==> src/rtl/run_ctrl.sv <==
// run_ctrl: PC register and run/halt sequencer for the 3BC core.
// Optional single-step support is built when RUN_CTRL_STEP_EN is defined.
module run_ctrl #(
   parameter int              PC_W       = 10,
   parameter int              CNT_W      = 16,
   parameter logic [PC_W-1:0] START_ADDR = '0
) (
   input  logic             Clk,
   input  logic             Reset,
   input  logic             Start,
   input  logic             Halt,
   input  logic             BranchEn,
   input  logic             BranchRel,
   input  logic [PC_W-1:0]  Target,
   input  logic             Stall,
`ifdef RUN_CTRL_STEP_EN
   input  logic             StepMode,
   input  logic             Step,
`endif
   output logic [PC_W-1:0]  ProgCtr,
   output logic             CountEn,
   output logic             Done,
   output logic [CNT_W-1:0] CycleCount
);

   localparam logic [1:0] S_IDLE  = 2'd0;
   localparam logic [1:0] S_ARMED = 2'd1;
   localparam logic [1:0] S_RUN   = 2'd2;
   localparam logic [1:0] S_DONE  = 2'd3;

   logic [1:0]      state;
   logic            start_q;
   logic            start_fall;
   logic            adv;
   logic [PC_W-1:0] pc_next;

   assign start_fall = start_q & ~Start;

`ifdef RUN_CTRL_STEP_EN
   logic step_q;

   // Remember last Step level so only its rising edge advances
   always_ff @(posedge Clk) begin
      if (Reset) step_q <= 1'b0;
      else       step_q <= Step;
   end

   assign adv = ~StepMode | (Step & ~step_q);
`else
   assign adv = 1'b1;
`endif

   // Next sequential or branch address, wrapping modulo 2^PC_W
   always_comb begin
      pc_next = ProgCtr + PC_W'(1);
      if (BranchEn) begin
         if (BranchRel) pc_next = ProgCtr + Target;
         else           pc_next = Target;
      end
   end

   // Instruction is being consumed this cycle
   assign CountEn = (state == S_RUN) & ~Stall & adv;

   // Run/halt state machine with PC and cycle counter
   always_ff @(posedge Clk) begin
      if (Reset) begin
         state      <= S_IDLE;
         start_q    <= 1'b0;
         ProgCtr    <= START_ADDR;
         Done       <= 1'b0;
         CycleCount <= '0;
      end else begin
         start_q <= Start;
         case (state)
            S_IDLE, S_DONE: begin
               if (Start) begin
                  state      <= S_ARMED;
                  ProgCtr    <= START_ADDR;
                  CycleCount <= '0;
                  Done       <= 1'b0;
               end
            end
            S_ARMED: begin
               if (start_fall) state <= S_RUN;
            end
            S_RUN: begin
               if (Start) begin
                  state      <= S_ARMED;
                  ProgCtr    <= START_ADDR;
                  CycleCount <= '0;
               end else if (adv) begin
                  if (CycleCount != '1)
                     CycleCount <= CycleCount + CNT_W'(1);
                  if (Halt) begin
                     state <= S_DONE;
                     Done  <= 1'b1;
                  end else if (!Stall) begin
                     ProgCtr <= pc_next;
                  end
               end
            end
            default: state <= S_IDLE;
         endcase
      end
   end

endmodule

==> config.mk <==
export PLATFORM = asap7
export DESIGN_NAME = run_ctrl
export DESIGN_NICKNAME = d
export VERILOG_FILES = /design/src/rtl/run_ctrl.sv
export SDC_FILE = /design/constraint.sdc
export NUM_CORES = 1
export LEC_CHECK = 0
export BUFFER_PORTS_ARGS = -buffer_cell BUFx2_ASAP7_75t_R
export CAP_MARGIN = 30
export CELL_PAD_IN_SITES_DETAIL_PLACEMENT = 1
export CELL_PAD_IN_SITES_GLOBAL_PLACEMENT = 2
export CORE_ASPECT_RATIO = 1.5
export CORE_MARGIN = 2
export CORE_UTILIZATION = 39
export CORNER = BC
export CTS_BUF_LIST = BUFx16f_ASAP7_75t_R
export DETAILED_ROUTE_END_ITERATION = 8
export PLACE_DENSITY_LB_ADDON = 0.12
export SYNTH_ARGS = -nofsm -noshare
export SYNTH_HDL_FRONTEND = slang
export SYNTH_SLANG_ARGS = --single-unit
==> constraint.sdc <==
# times in ps, capacitances in fF
create_clock -name Clk -period 441 [get_ports Clk]
set_input_delay 132.3 -clock Clk [delete_from_list [all_inputs] [get_ports Clk]]
set_output_delay 132.3 -clock Clk [all_outputs]
set_load 5 [all_outputs]
==> asap7_excerpts/config.mk <==
# Some lines of asap7/config.mk
# A value set with ?= is a default, which the design's own settings replace.
export DONT_USE_CELLS          = *x1p*_ASAP7* *xp*_ASAP7*
export DONT_USE_CELLS          += SDF* ICG*
export MIN_ROUTING_LAYER       ?= M2
export MIN_CLK_ROUTING_LAYER   ?= M4
export MAX_ROUTING_LAYER       ?= M7
==> asap7_excerpts/tech.lef <==
# Some lines of asap7/lef/asap7_tech_1x_201209.lef
LAYER M1
  TYPE ROUTING ;
  DIRECTION VERTICAL ;
  PITCH 0.036 ;
  WIDTH 0.018 ;
END M1
LAYER M2
  TYPE ROUTING ;
  DIRECTION HORIZONTAL ;
  WIDTH 0.018 ;
  PITCH 0.045 0.036 ;
END M2
LAYER M3
  TYPE ROUTING ;
  DIRECTION VERTICAL ;
  PITCH 0.036 ;
  WIDTH 0.018 ;
END M3
LAYER M4
  TYPE ROUTING ;
  DIRECTION HORIZONTAL ;
  PITCH 0.048 ;
  WIDTH 0.024 ;
END M4
LAYER M5
  TYPE ROUTING ;
  DIRECTION VERTICAL ;
  PITCH 0.048 ;
  WIDTH 0.024 ;
END M5
LAYER M6
  TYPE ROUTING ;
  DIRECTION HORIZONTAL ;
  PITCH 0.064 ;
  WIDTH 0.032 ;
END M6
LAYER M7
  TYPE ROUTING ;
  DIRECTION VERTICAL ;
  PITCH 0.064 ;
  WIDTH 0.032 ;
  TYPE ROUTING ;
  DIRECTION VERTICAL ;
END M7
# Some lines of asap7/lef/asap7sc7p5t_28_R_1x_220121a.lef
SITE asap7sc7p5t
  CLASS CORE ;
  SIZE 0.054 BY 0.270 ;
END asap7sc7p5t
==> asap7_excerpts/setRC.tcl <==
# Some lines of asap7/setRC.tcl
# kohm/um and fF/um, for estimates until the routed wires are extracted.
set_layer_rc -layer M2 -resistance 4.62311E-02 -capacitance 1.84542E-01
set_layer_rc -layer M3 -resistance 3.63251E-02 -capacitance 1.53955E-01
set_layer_rc -layer M4 -resistance 2.03083E-02 -capacitance 1.89434E-01
set_layer_rc -layer M5 -resistance 1.93005E-02 -capacitance 1.71593E-01
set_layer_rc -layer M6 -resistance 1.18619E-02 -capacitance 1.76146E-01
set_layer_rc -layer M7 -resistance 1.25311E-02 -capacitance 1.47030E-01
set_wire_rc -signal -resistance 3.23151E-02 -capacitance 1.73323E-01
set_wire_rc -clock -resistance 5.13971E-02 -capacitance 1.44549E-01
==> asap7_excerpts/cells.lib <==
/* An excerpt, not the whole library; the values are those that the flow read. Cells: for some kinds
   of gate, the type with the most total area after synthesis (run 1). Some cells of the worst setup
   path after layout (run 1) are included. Some of that path's arcs have their delay table, with
   only the index points near the path's slews and loads. Further tables are examples, with their
   first few index points only. Units and nominal conditions, the same in each file, are given once.
   Everything else is left out. */
/* asap7/lib/NLDM/asap7sc7p5t_INVBUF_RVT_FF_nldm_220122.lib.gz */
library (asap7sc7p5t_INVBUF_RVT_FF_nldm_211120) {
  delay_model : table_lookup;
  capacitive_load_unit (1,ff);
  leakage_power_unit : "1pW";
  time_unit : "1ps";
  voltage_unit : "1V";
  nom_temperature : 0;
  nom_voltage : 0.77;
  operating_conditions (PVT_0P77V_0C) {
    process : 1;
    temperature : 0;
    voltage : 0.77;
  }
  lu_table_template (delay_template_7x7_x1) {
    variable_1 : input_net_transition;
    variable_2 : total_output_net_capacitance;
  }
  cell (BUFx2_ASAP7_75t_R) {
    area : 0.0729;
    pin (Y) {
      direction : output;
      function : "A";
      timing () {
        related_pin : "A";
        timing_sense : positive_unate;
        timing_type : combinational;
        cell_rise (delay_template_7x7_x1) {
          index_1 ("10, 20");
          index_2 ("1.44, 2.88, 5.76");
          values ( \
            "14.375, 16.6819, 20.7855", \
            "17.1077, 19.4002, 23.4934" \
          );
        }
        cell_fall (delay_template_7x7_x1) {
          index_1 ("5, 10");
          index_2 ("1.44, 2.88");
          values ( \
            "13.3951, 15.6055", \
            "15.033, 17.2451" \
          );
        }
      }
    }
    pin (A) {
      direction : input;
      capacitance : 0.577042;
    }
  }
}
/* asap7/lib/NLDM/asap7sc7p5t_OA_RVT_FF_nldm_211120.lib.gz */
library (asap7sc7p5t_OA_RVT_FF_nldm_211120) {
  cell (OA21x2_ASAP7_75t_R) {
    area : 0.10206;
    leakage_power () {
      value : 118.393;
    }
    pin (Y) {
      direction : output;
      function : "(A1 * B) + (A2 * B)";
    }
    pin (A1) {
      direction : input;
      capacitance : 0.618357;
    }
    pin (A2) {
      direction : input;
      capacitance : 0.64849;
    }
    pin (B) {
      direction : input;
      capacitance : 0.636321;
    }
  }
}
/* asap7/lib/NLDM/asap7sc7p5t_SIMPLE_RVT_FF_nldm_211120.lib.gz */
library (asap7sc7p5t_SIMPLE_RVT_FF_nldm_250407) {
  lu_table_template (delay_template_7x7) {
    variable_1 : input_net_transition;
    variable_2 : total_output_net_capacitance;
  }
  power_lut_template (power_template_7x7) {
    variable_1 : input_transition_time;
    variable_2 : total_output_net_capacitance;
  }
  cell (NOR2x1_ASAP7_75t_R) {
    area : 0.08748;
    pin (Y) {
      direction : output;
      function : "(!A * !B)";
      timing () {
        related_pin : "A";
        timing_sense : negative_unate;
        timing_type : combinational;
        cell_rise (delay_template_7x7) {
          index_1 ("5, 10");
          index_2 ("0.72, 1.44, 2.88");
          values ( \
            "6.86443, 8.7756, 12.5136", \
            "8.09743, 10.0696, 13.8263" \
          );
        }
      }
    }
    pin (A) {
      direction : input;
      capacitance : 1.08944;
    }
    pin (B) {
      direction : input;
      capacitance : 1.10419;
    }
  }
  cell (OR3x1_ASAP7_75t_R) {
    area : 0.08748;
    cell_leakage_power : 72.8067;
    leakage_power () {
      value : 72.8067;
    }
    pin (Y) {
      direction : output;
      function : "(A) + (B) + (C)";
    }
    pin (A) {
      direction : input;
      capacitance : 0.653695;
    }
    pin (B) {
      direction : input;
      capacitance : 0.613187;
    }
    pin (C) {
      direction : input;
      capacitance : 0.646268;
    }
  }
  cell (XNOR2x2_ASAP7_75t_R) {
    area : 0.16038;
    cell_leakage_power : 154.365;
    leakage_power () {
      value : 154.365;
    }
    pin (Y) {
      direction : output;
      function : "(A * B) + (!A * !B)";
      internal_power () {
        related_pin : "B";
        rise_power (power_template_7x7) {
          index_1 ("5, 10, 20");
          index_2 ("1.44, 2.88, 5.76");
          values ( \
            "1.28126, 1.30148, 1.31864", \
            "1.26902, 1.28803, 1.30624", \
            "1.2616, 1.28099, 1.29937" \
          );
        }
      }
    }
    pin (A) {
      direction : input;
      capacitance : 1.08224;
    }
    pin (B) {
      direction : input;
      capacitance : 1.01434;
    }
  }
}
/* asap7/lib/NLDM/asap7sc7p5t_SEQ_RVT_FF_nldm_220123.lib */
library (asap7sc7p5t_SEQ_RVT_FF_nldm_220123) {
  power_lut_template (passive_power_template_7x1) {
    variable_1 : input_transition_time;
  }
  cell (DFFHQNx1_ASAP7_75t_R) {
    area : 0.2916;
    leakage_power () {
      value : 150.698;
    }
    pin (QN) {
      direction : output;
      function : "IQN";
    }
    pin (CLK) {
      direction : input;
      capacitance : 0.52201;
      internal_power () {
        when : "(!D * !QN)";
        fall_power (passive_power_template_7x1) {
          index_1 ("5, 10");
          values ( \
            "0.729938, 0.724046" \
          );
        }
      }
    }
    pin (D) {
      direction : input;
      capacitance : 0.62135;
    }
    ff (IQN,IQNN) {
      clocked_on : "CLK";
      next_state : "!D";
    }
  }
}
== Word level (Yosys, flattened, before mapping) ==
Cells that the tools add are included.
Operators by class
  bitwise operators: 4
  reductions and logical operators: 7
  eq/ne operators: 12
  muxes and demuxes: 20
  add/subtract/negate cells: 3
Operators with widths (number)
  two-way mux 10 bit: 6
  two-way mux 16 bit: 3
  case mux 16 bit (2 select lines): 1
  case mux 10 bit (2 select lines): 1
  adder 16 x 1 -> 16 bit, second input constant: 1
  != test 16 bit, second input constant: 1
  adder 10 x 1 -> 10 bit, second input constant: 1
  adder 10 bit: 1
  != test 3 bit, second input constant: 3
  two-way mux 2 bit: 4
  != test 2 bit, second input constant: 4
  AND reduction 4 bit: 2
  case mux 2 bit (3 select lines): 1
  AND reduction 3 bit: 2
  == test 2 bit, second input constant: 2
  two-way mux 1 bit: 3
  != test 3 x 2 -> 1 bit, second input constant: 1
  AND 1 bit: 2
  == test 2 x 1 -> 1 bit, second input constant: 1
  zero test 2 bit: 1
  inverter 1 bit: 2
  case mux 1 bit (2 select lines): 1
  nonzero test 2 bit: 1
  OR reduction 2 bit: 1
Storage, ports and cells
  logic and storage cells: 51
  output and inout bits: 28
  bits in registers: 30
  input bits: 17

== Depth between registers and ports, before layout ==
Gate-level depths: netlist (run 1).
  word-level depth: 7
  depth in mapped cells: 9
  mapped depth without buffers: 9

== Worst setup path before layout (run 1) ==
Ideal clock, no wire load.
  path kind: input port to flip-flop
  start point: input Start
  end point: register ProgCtr[4]
  data arrival time: 292.2 ps
  path buffers: 2
  cell stages on the path: 8
  setup time: 15.4 ps
  setup slack: 133.4 ps
  cell sequence: BUFx2 > INVx1 > AND3x1 > BUFx2 > NAND2x1 > OR3x1 > OR4x1 > OAI21x1
Between the ends
  word-level cells in the longest chain between the ends: 2
RTL lines
  start: declaration: line 10  | input logic Start,
  != test 3 bit (no line) (tied with other cells)
  AND reduction 4 bit (no line) or case mux 10 bit (2 select lines) (tied branches)
  end signal: assignment: line 99  | ProgCtr <= pc_next;
  end: declaration: line 20  | output logic [PC_W-1:0] ProgCtr,
Several ways; a longest one is shown, not always the timed one.
A chain may end at the register's enable or synchronous reset.

== Final worst setup path (run 1) ==
  start point: input Stall
  end point: output CountEn
Between the ends
  word-level cells in the longest chain between the ends: 2
RTL lines
  start: declaration: line 15  | input logic Stall,
  inverter 1 bit: line 63  | assign CountEn = (state == S_RUN) & ~Stall & adv;
  AND 1 bit: line 63
  end: declaration: line 21  | output logic CountEn,
No other way between the ends.

== Use of the excerpt's cells after synthesis (run 1) ==
Cells by type
  DFFHQNx1: number 30, total area 8.748 um^2
  XNOR2x2: number 17, total area 2.726 um^2
  OA21x2: number 23, total area 2.347 um^2
  OR3x1: number 23, total area 2.012 um^2
  NOR2x1: number 17, total area 1.487 um^2
  BUFx2: number 13, total area 0.948 um^2
  types not in the excerpt (32): number 198, total area 19.071 um^2
  all cells: number 321, total area 37.339 um^2

== Cell delays on the worst setup path of the routed design (run 1) ==
With extracted wires. A load is pins plus wire; the timer also models wire resistance, so a delay can differ from the table's value at that load.
Start of the path
  path kind: input port to output port
  arrival at the input port: 132.3 ps
Arc by arc
  BUFx2: pins A -> Y, transitions fall -> fall, input wire delay 0.1 ps, slew at the input 0.2 ps, fanout 2, load capacitance 2.29 fF, arc delay 13.0 ps
  NOR2x1: pins A -> Y, transitions fall -> rise, input wire delay 0.2 ps, slew at the input 9.2 ps, fanout 1, load capacitance 0.64 fF, arc delay 7.7 ps
  BUFx2: pins A -> Y, transitions rise -> rise, input wire delay 0.0 ps, slew at the input 11.4 ps, fanout 1, load capacitance 5.16 fF, arc delay 20.0 ps
At the end point
  data arrival time: 173.9 ps
  required time: 308.7 ps
  setup slack: 134.8 ps

==> flow_summary.toml, run 1 <==
[drt]
ant_nets = 0
drtIter0Drc = 75
first_pass_iters = 2
vias = 2814
via_per_inst = 6.352
wl_per_cell_microns = 1.896
drcViolationCount = 0
drt-total-wl_microns = 840

[clock_network]
hold_buffers = 0
clkTransAtPathRegs_ps = 7
clock_sinks = 30
clkLatencyLatePin_ps = 31
cts_tree = "done"
cts_setup_buffers = 0
cts_buffers = 5
clockBufferDepth = 2
cts_resized = 0
cts_max_level = 2
cts_root_buf = "BUFx16f"

[pwr]
p_switching_mw = 0.07190
intPower_mw = 0.2273
seqPwrFrac_pct = 35.4
switching_share_pct = 24.03
cellLeakagePower_nw = 28.58
vdd_drop_max_mv = 2.716
power_frac_clock_pct = 51.0
pwr_density_cell_nw_per_um2 = 6871
combPwrFrac_pct = 13.5

[finish]
final_util_pct = 47.58
insertedDiodeCount = 0
area.growth.synth_to_final_pct = 16.64
nFillCells = 669
drive_above_1_share_pct = 41.46
finalNetCount = 374

[die]
die_area_sq_um = 191.6
fp.dieW_microns = 11.99
ios = 45
die_h_microns = 15.98
rows = 43
initial_core_util_pct = 40.79
core_area_sq_um = 91.53

[sta]
tightest_slew_ps = 69.51
maxSlewViolCount = 0
period_share_pct = 69.44
final.min_clock_period_ps = 306.2
setup_viol = 0
finalHoldViolCount = 0
setup_tns_ps = 0
slew-limit-headroom_pct = 78.28
finClkSkew_ps = 1.887
grt_setup_unrepaired = "no"
max_freq_mhz = 3266

[grt]
grt_pass1_wl_microns = 1356
grt_pass1_vias = 2923
grtUsageTotal_pct = 5.251
overflow = 0
grt_max_degree = 20

[synth]
synth-seq-area-share_pct = 23.43
netlist_instances = 321
avgSynthCellArea_sq_um = 0.1163
syn_area_sq_um = 37.34
syn-num-nets = 339
yosysUniqueCellTypes = 38
synth_seq_cells = 30
yosys_warnings = 1

[setup_path]
critical_path_class = "in -> out"
worst_ep_arrival_time_ps = 174
crit_required_ps = 309
cp-end-kind = "output port"
worst_setup_path_start_kind = "primary input"
path_max_fanout = 2

[placed_design]
port_buffers = 44
detailed_place_hpwl_microns = 678.9
place.gp.congestion = 0.5565

[status]
status = "complete, no violations"

[hold_path]
hp-class = "reg -> reg"

[run]
maxCapViolCount = 0
-- synthesized netlist by cell type --
master / count / share of area, %
AO22x1: 2 / 0.70
OA21x2: 23 / 6.3
BUFx3: 2 / 0.47
OR3x2: 1 / 0.27
OR2x2: 7 / 1.6
NOR2x1: 17 / 4.0
AND3x1: 14 / 3.3
BUFx6f: 1 / 0.39
AO222x2: 1 / 0.47
OA211x2: 13 / 4.1
NOR3x1: 1 / 0.43
MAJx2: 6 / 2.1
OA22x2: 1 / 0.39
AOI22x1: 2 / 0.78
OR4x1: 10 / 2.7
NAND2x1: 19 / 4.5
XNOR2x2: 17 / 7.3
AO31x2: 2 / 1.2
OR5x1: 1 / 0.31
XOR2x2: 5 / 2.1
AOI211x1: 1 / 0.47
OA222x2: 1 / 0.47
BUFx2: 13 / 2.5
OA31x2: 2 / 1.2
AO21x1: 13 / 3.0
XNOR2x1: 2 / 0.94
AND2x2: 15 / 3.5
FAx1: 1 / 0.55
AND4x1: 1 / 0.27
DFFHQNx1: 30 / 23
OAI22x1: 3 / 1.2
AO32x1: 3 / 0.94
AOI21x1: 8 / 2.5
INVx2: 2 / 0.31
INVx1: 44 / 5.2
AO211x2: 1 / 0.62
OR3x1: 23 / 5.4
OAI21x1: 13 / 4.1
-- cells in the final DEF, fill, tap and decap left out, types with 4 or more instances in the layout --
cell type  Yosys  routed
AO21x1        13      13
AND3x1        14      14
OAI21x1       13      13
OA21x2        23      23
NOR2x1        17      17
NAND2x1       19      19
OR2x2          7       7
AND2x2        15      15
XNOR2x2       17      17
DFFHQNx1      30      30
BUFx2         13      44
INVx1         44      45
OA211x2       13      13
INVx2          2       4
OR4x1         10      10
MAJx2          6       6
AOI21x1        8       8
BUFx16f        0       5
OR3x1         23      23
XOR2x2         5       5
-- worst paths after layout --
check	slack, ps	depth (start not counted)	start	to
setup / recovery	135	3	Stall	CountEn
hold / removal	40	1	CycleCount[15]	CycleCount[15]
setup reg to reg	189	9	ProgCtr[0]	ProgCtr[6]
hold reg to reg	40	1	CycleCount[15]	CycleCount[15]
-- registers in the layout (all words and copies together) (netlist names) --
| name | flops |
|---|---|
| CycleCount | 16 |
| ProgCtr | 10 |
| Done | 1 |
| state | 2 |
| start_q | 1 |
-- cell families (layout without fill, tap and decap cells) --
logic type	Yosys count	in the layout	synth area share (%)
buf+inv	62	98	8.864
simple gates	109	109	26.28
xor+xnor	24	24	10.39
fa+ha+maj	7	7	2.655
flops	30	30	23.43
compound gates	89	89	28.39
-- critical path, cell delays in order --
cell and delay (ps):
BUFx2 13, NOR2x1 8, BUFx2 20
-- power by group through the flow --
stage	clock, mW	combinational, mW	sequential [mW]
CTS	0.154	0.0409	0.106
global placement	0	0.0407	0.108
floorplan	0	0.0337	0.108
detailed placement	0	0.0408	0.108
finish	0.153	0.0405	0.106
global route	0.157	0.0424	0.106
-- per-stage QoR --
step | hold WS [ps] | total power, mW | cell area [sq um] | worst slack [ps] | std cells
CTS | 40.72 | 0.3013 | 43.55 | 134.3 | 443
finish | 40.24 | 0.2992 | 43.55 | 134.8 | 443
floorplan | 37.71 | 0.1416 | 37.34 | 133.4 | 321
detailed placement | 40.57 | 0.1489 | 41.79 | 111.2 | 435
global route | 43.80 | 0.3056 | 43.55 | 133.2 | 443
global placement | 39.96 | 0.1488 | 41.79 | 113.1 | 435
-- final cells by class --
cell class,count,area [sq um],area share [%]
flip-flops and latches,30,8.748,20.09
multi-input cells,229,25.28,58.05
inverters,46,2.041,4.687
repair buffers,44,3.208,7.365
well taps,86,2.508,5.758
clock inverters,3,0.1604,0.3683
clock buffers,5,1.604,3.683
-- layer usage --
| layer | wire, microns | track usage [%] |
|---|---|---|
| M2 | 316 | 9.592 |
| M3 | 455 | 12.16 |
| M4 | 36 | 1.258 |
| M5 | 33 | 2.141 |
| M6 | 0 | 0 |
| M7 | 0 | 0 |
Note: power is estimated with default switching activity, not from simulation.
==> inputs of run 2 (changes only) <==
- ABC_AREA: unset -> 1
- CORE_UTILIZATION: 39 -> 32
- clock period: 441 -> 250 ps (I/O delays scaled with it)
==> run 2 against run 1 <==
Via count decreased by 0.46%. Clock skew decreased by 0.16 ps. Cell count increased by 11%. Synthesized cell count increased by 5.3%. Power increased by 97%. Clock power increased by 78%. Largest power group unchanged. Critical path type is now reg -> reg.
==> flow_summary.toml, run 2 <==
[setup_path]
path_cells = "INVx1 -> FAx1 -> INVx1 -> OAI21x1 -> AOI21x1 -> AO21x1 -> XOR2x2 -> AOI21x1 -> OAI21x1 -> AOI21x1"
cp-end-kind = "flip-flop"
critical_path_class = "reg -> reg"
crit_path_max_incr_delay_ps = 51
crit_required_ps = 270
reg2reg_depth = 10
cpMostUsedCell = "AOI21x1"
regToRegStartpoint = "ProgCtr[1]"
worst_setup_path_start_kind = "flip-flop"
worst_ep_arrival_time_ps = 245
path_max_fanout = 5
rr_endpoint = "ProgCtr[6]"
critical_path_buf_inv_count = 2
r2r_slack_ps = 25
slowest_stage = "DFFHQNx1"
crit_family = "compound AO/OA/AOI/OAI gates"

[die]
fp.dieW_microns = 12.76
die_h_microns = 17.14
die_area_sq_um = 218.6
core_area_sq_um = 112.7
rows = 48
initial_core_util_pct = 32.67
ios = 45

[hold_path]
hp-class = "reg -> reg"
hp-start = "CycleCount[15]"
whs_endpoint = "CycleCount[15]"
whs_path_depth = 1

[clock_network]
cts_max_level = 2
clkLatencyLatePin_ps = 31
cts_resized = 0
hold_buffers = 0
cts_tree = "done"
cts_setup_buffers = 0
cts_root_buf = "BUFx16f"
clkTransAtPathRegs_ps = 8
clock_sinks = 30
clockBufferDepth = 2
cts_buffers = 5

[grt]
overflow = 0
grt_max_degree = 12
grt_pass1_wl_microns = 1424
grt_pass1_vias = 2888
grtUsageTotal_pct = 5.039

[sta]
setup_viol = 0
grt_setup_unrepaired = "no"
tightest_slew_ps = 66.53
maxSlewViolCount = 0
finalHoldViolCount = 0
slew-limit-headroom_pct = 79.21
final.min_clock_period_ps = 225.3
period_share_pct = 90.13
finClkSkew_ps = 1.723
layout_setup_ws_ps = 24.67
setup_tns_ps = 0
max_freq_mhz = 4438

[placed_design]
detailed_place_hpwl_microns = 738.2
port_buffers = 44
place.gp.congestion = 0.5384
post-place-ws_ps = 3.473

[drt]
first_pass_iters = 3
wl_per_cell_microns = 1.800
vias = 2801
via_per_inst = 5.716
drt-total-wl_microns = 882
ant_nets = 0
drcViolationCount = 0
drtIter0Drc = 36

[run]
maxCapViolCount = 0

[synth]
syn-num-nets = 356
netlist_instances = 338
synth_flop_cell = "DFFHQNx1"
synth.area.top_cells = "DFFHQNx1 24%, NOR2x1 11%, AOI21x1 10%, NAND2x1 7.4%, INVx1 6.8%"
synth_top_area_cell = "DFFHQNx1"
syn_area_sq_um = 36.82
synth.most_common_cell = "INVx1"
yosys_warnings = 1
synth_top_area_share_pct = 23.76
async_reset_ff_share_pct = 0
synth_seq_cells = 30
synth-seq-area-share_pct = 23.76
synthTopCellsByCount = "57 x INVx1, 45 x NOR2x1, 32 x AOI21x1, 31 x NAND2x1, 30 x DFFHQNx1"
yosysUniqueCellTypes = 29
avgSynthCellArea_sq_um = 0.1089

[finish]
largest_reg_flops = 16
drive_above_1_share_pct = 33.50
finalNetCount = 411
regMostFlops = "CycleCount"
area.growth.synth_to_final_pct = 22.37
largest_registers = "CycleCount x16, ProgCtr x10, state x2"
insertedDiodeCount = 0
final_common_cell = "INVx1"
final_cell_mix = "58 x INVx1, 45 x NOR2x1, 44 x BUFx2, 32 x AOI21x1, 31 x NAND2x1"

[pwr]
cellLeakagePower_nw = 28.72
pwr_density_cell_nw_per_um2 = 13110
vdd_drop_max_mv = 4.277

[status]
status = "complete, no violations"
==> run 2: cell types whose count changed after synthesis, sizes merged, moves of 12 or more <==
cell and change:
INV +18, NOR2 +28, AOI21 +24, XNOR2 -15, OR3 -24, NAND2 +12
==> run 2: how the worst max path moves through the flow <==
stage / end / start / cells after the start
after global placement: ProgCtr[8] / Target[0] / 13
after global routing: ProgCtr[8] / ProgCtr[1] / 11
after detailed placement: ProgCtr[8] / Target[0] / 13
after CTS: ProgCtr[8] / ProgCtr[1] / 11
after floorplan: ProgCtr[6] / Target[0] / 11
final: ProgCtr[6] / ProgCtr[1] / 10
==> run 2: worst reg2reg max path, delay by kind of cell (launching register included) <==
family / cells / stage delay [ps]
compound gates: 6 / 72
flops: 1 / 51
buf+inv: 2 / 50
xor+xnor: 1 / 20
fa+ha+maj: 1 / 22
==> run 2: per-layer routing <==
metal / wire, microns / track usage (%)
M6: 0 / 0
M4: 56 / 1.892
M5: 32 / 1.601
M7: 0 / 0
M2: 311 / 9.017
M3: 482 / 11.63
==> run 2: cells by family after synthesis <==
family,share of synthesized area (%)
and+or+nand+nor,28.48
AOI/OAI and AO/OA,30.81
buffers and inverters,10.97
DFF,23.76
xor gates and xnor gates,4.356
adders and majority gates,1.624
==> run 2: power by group <==
| part | internal (mW) | total [mW] | switching (mW) |
|---|---|---|---|
| registers | 0.189 | 0.194 | 0.00466 |
| logic | 0.0499 | 0.123 | 0.0736 |
| clock network | 0.185 | 0.273 | 0.0884 |
| total | 0.424 | 0.591 | 0.167 |
==> run 2: layout make-up <==
| class | instances | area [sq um] |
|---|---|---|
| Clock buffer | 5 | 1.604 |
| Clock inverter | 3 | 0.1604 |
| Fill cell | 767 | 67.62 |
| Inverter | 64 | 2.901 |
| Multi-Input combinational cell | 231 | 24.03 |
| Sequential cell | 30 | 8.748 |
| Tap cell | 96 | 2.799 |
| Timing Repair Buffer | 61 | 4.811 |
==> run 2: stage by stage <==
| step | std cells | total power [mW] | utilization [%] | hold WS [ps] | cell area, sq um |
|---|---|---|---|---|---|
| after floorplan | 338 | 0.2936 | - | 35.34 | 36.81 |
| after global placement | 482 | 0.3230 | 38.42 | 36.33 | 43.29 |
| after detailed placement | 482 | 0.3227 | 38.42 | 36.47 | 43.29 |
| after CTS | 490 | 0.5970 | 39.98 | 36.74 | 45.05 |
| after global routing | 490 | 0.6063 | 39.98 | 38.79 | 45.05 |
| final | 490 | 0.5907 | 39.98 | 36.51 | 45.05 |
==> inputs of run 3 (changes only) <==
==> constraint.sdc (replaced) <==
# times in ps, capacitances in fF
create_clock -name Clk -period 250 [get_ports Clk]
set_input_delay 50 -clock Clk [delete_from_list [all_inputs] [get_ports Clk]]
set_output_delay 50 -clock Clk [all_outputs]
set_load 5 [all_outputs]
==> run 3 against run 2 <==
Clock power barely moved. Sequential share of layout area rose by 0.25 points. Die area did not move. Critical endpoint unchanged. Highest routed layer unchanged.
==> flow_summary.toml, run 3 (synthesis gave the netlist of run 2 again) <==
[grt]
grt_pass1_wl_microns = 1391
grt_max_degree = 14
grtUsageTotal_pct = 4.888
grt_pass1_vias = 2884
overflow = 0

[sta]
finClkSkew_ps = 2.001
final.min_clock_period_ps = 222.3
max_freq_mhz = 4499
period_share_pct = 88.90
layout_setup_ws_ps = 27.74
setup_tns_ps = 0
setup_viol = 0
slew-limit-headroom_pct = 79.23
finalHoldViolCount = 0
tightest_slew_ps = 66.45
grt_setup_unrepaired = "no"
maxSlewViolCount = 0

[clock_network]
clockBufferDepth = 2
clkTransAtPathRegs_ps = 8
cts_setup_buffers = 0
clkLatencyLatePin_ps = 32
hold_buffers = 0
cts_buffers = 5
cts_tree = "done"
cts_max_level = 2
clock_sinks = 30
cts_resized = 0
cts_root_buf = "BUFx16f"

[die]
rows = 48
core_area_sq_um = 112.7
initial_core_util_pct = 32.67
fp.dieW_microns = 12.76
ios = 45
die_h_microns = 17.14
die_area_sq_um = 218.6

[finish]
largest_registers = "CycleCount x16, ProgCtr x10, state x2"
largest_reg_flops = 16
area.growth.synth_to_final_pct = 20.79
insertedDiodeCount = 0
drive_above_1_share_pct = 32.47
final_cell_mix = "58 x INVx1, 45 x NOR2x1, 44 x BUFx2, 32 x AOI21x1, 31 x NAND2x1"
finalNetCount = 405
final_common_cell = "INVx1"
regMostFlops = "CycleCount"

[drt]
first_pass_iters = 2
ant_nets = 0
vias = 2740
drcViolationCount = 0
drtIter0Drc = 12
wl_per_cell_microns = 1.789
via_per_inst = 5.661
drt-total-wl_microns = 866

[hold_path]
whs_path_depth = 1
hp-class = "reg -> reg"
whs_endpoint = "CycleCount[15]"
hp-start = "CycleCount[15]"

[setup_path]
rr_endpoint = "ProgCtr[6]"
cp-end-kind = "flip-flop"
crit_family = "compound AO/OA/AOI/OAI gates"
slowest_stage = "DFFHQNx1"
crit_required_ps = 269
worst_ep_arrival_time_ps = 241
crit_path_max_incr_delay_ps = 50
path_max_fanout = 5
r2r_slack_ps = 28
reg2reg_depth = 10
worst_setup_path_start_kind = "flip-flop"
critical_path_class = "reg -> reg"
critical_path_buf_inv_count = 2
regToRegStartpoint = "ProgCtr[1]"
cpMostUsedCell = "AOI21x1"
path_cells = "INVx1 -> FAx1 -> INVx1 -> OAI21x1 -> AOI21x1 -> AO21x1 -> XOR2x2 -> AOI21x1 -> OAI21x1 -> AOI21x1"

[pwr]
vdd_drop_max_mv = 5.061
cellLeakagePower_nw = 28.21
pwr_density_cell_nw_per_um2 = 13200

[placed_design]
port_buffers = 44
post-place-ws_ps = 22.69
place.gp.congestion = 0.5405
detailed_place_hpwl_microns = 720.8

[status]
status = "complete, no violations"

[run]
maxCapViolCount = 0
==> run 3: cell types whose count changed in the layout (fill, tap and decap cells not counted) <==
cell	change
BUFx3	-5
BUFx6f	-1
==> run 3: through the flow <==
stage                     area [sq um]  hold slack (ps)  util [%]  std cells  total power [mW]
after global routing             44.47            39.31     39.47        484            0.6031
final                            44.47            36.47     39.47        484            0.5872
after floorplan                  36.81            35.34         -        338            0.2936
after detailed placement         42.70            36.48     37.90        476            0.3197
after global placement           42.70            36.29     37.90        476            0.3200
after CTS                        44.47            36.31     39.47        484            0.5940
==> run 3: cell type report <==
cell class / count / area, sq um
inverter: 64 / 2.901
tap: 96 / 2.799
multi-input combinational: 231 / 24.03
clock inverter: 3 / 0.1604
clock buffer: 5 / 1.604
sequential: 30 / 8.748
timing repair buffer: 55 / 4.228
fill: 756 / 68.21
==> run 3: worst max-delay path by stage <==
stage | from | endpoint | slack [ps] | cells after the start
global route | ProgCtr[0] | ProgCtr[8] | 18 | 9
detailed placement | Target[0] | ProgCtr[6] | 23 | 12
floorplan | ProgCtr[1] | ProgCtr[6] | 27 | 11
global placement | Target[0] | ProgCtr[6] | 24 | 12
finish | ProgCtr[1] | ProgCtr[6] | 28 | 10
CTS | ProgCtr[1] | ProgCtr[6] | 26 | 10
==> run 3: per-layer routing <==
metal	track usage (%)	part of all wire, %	wire (microns)
M2	8.776	36	315
M5	1.475	3.2	28
M3	11.47	55	474
M4	1.639	5.4	47
M7	0	0	0
M6	0	0	0
==> run 3: report_power, final <==
group	switching (mW)	internal (mW)	total [mW]
sequential	0.00427	0.189	0.193
clock	0.0879	0.185	0.273
combinational	0.0733	0.0476	0.121
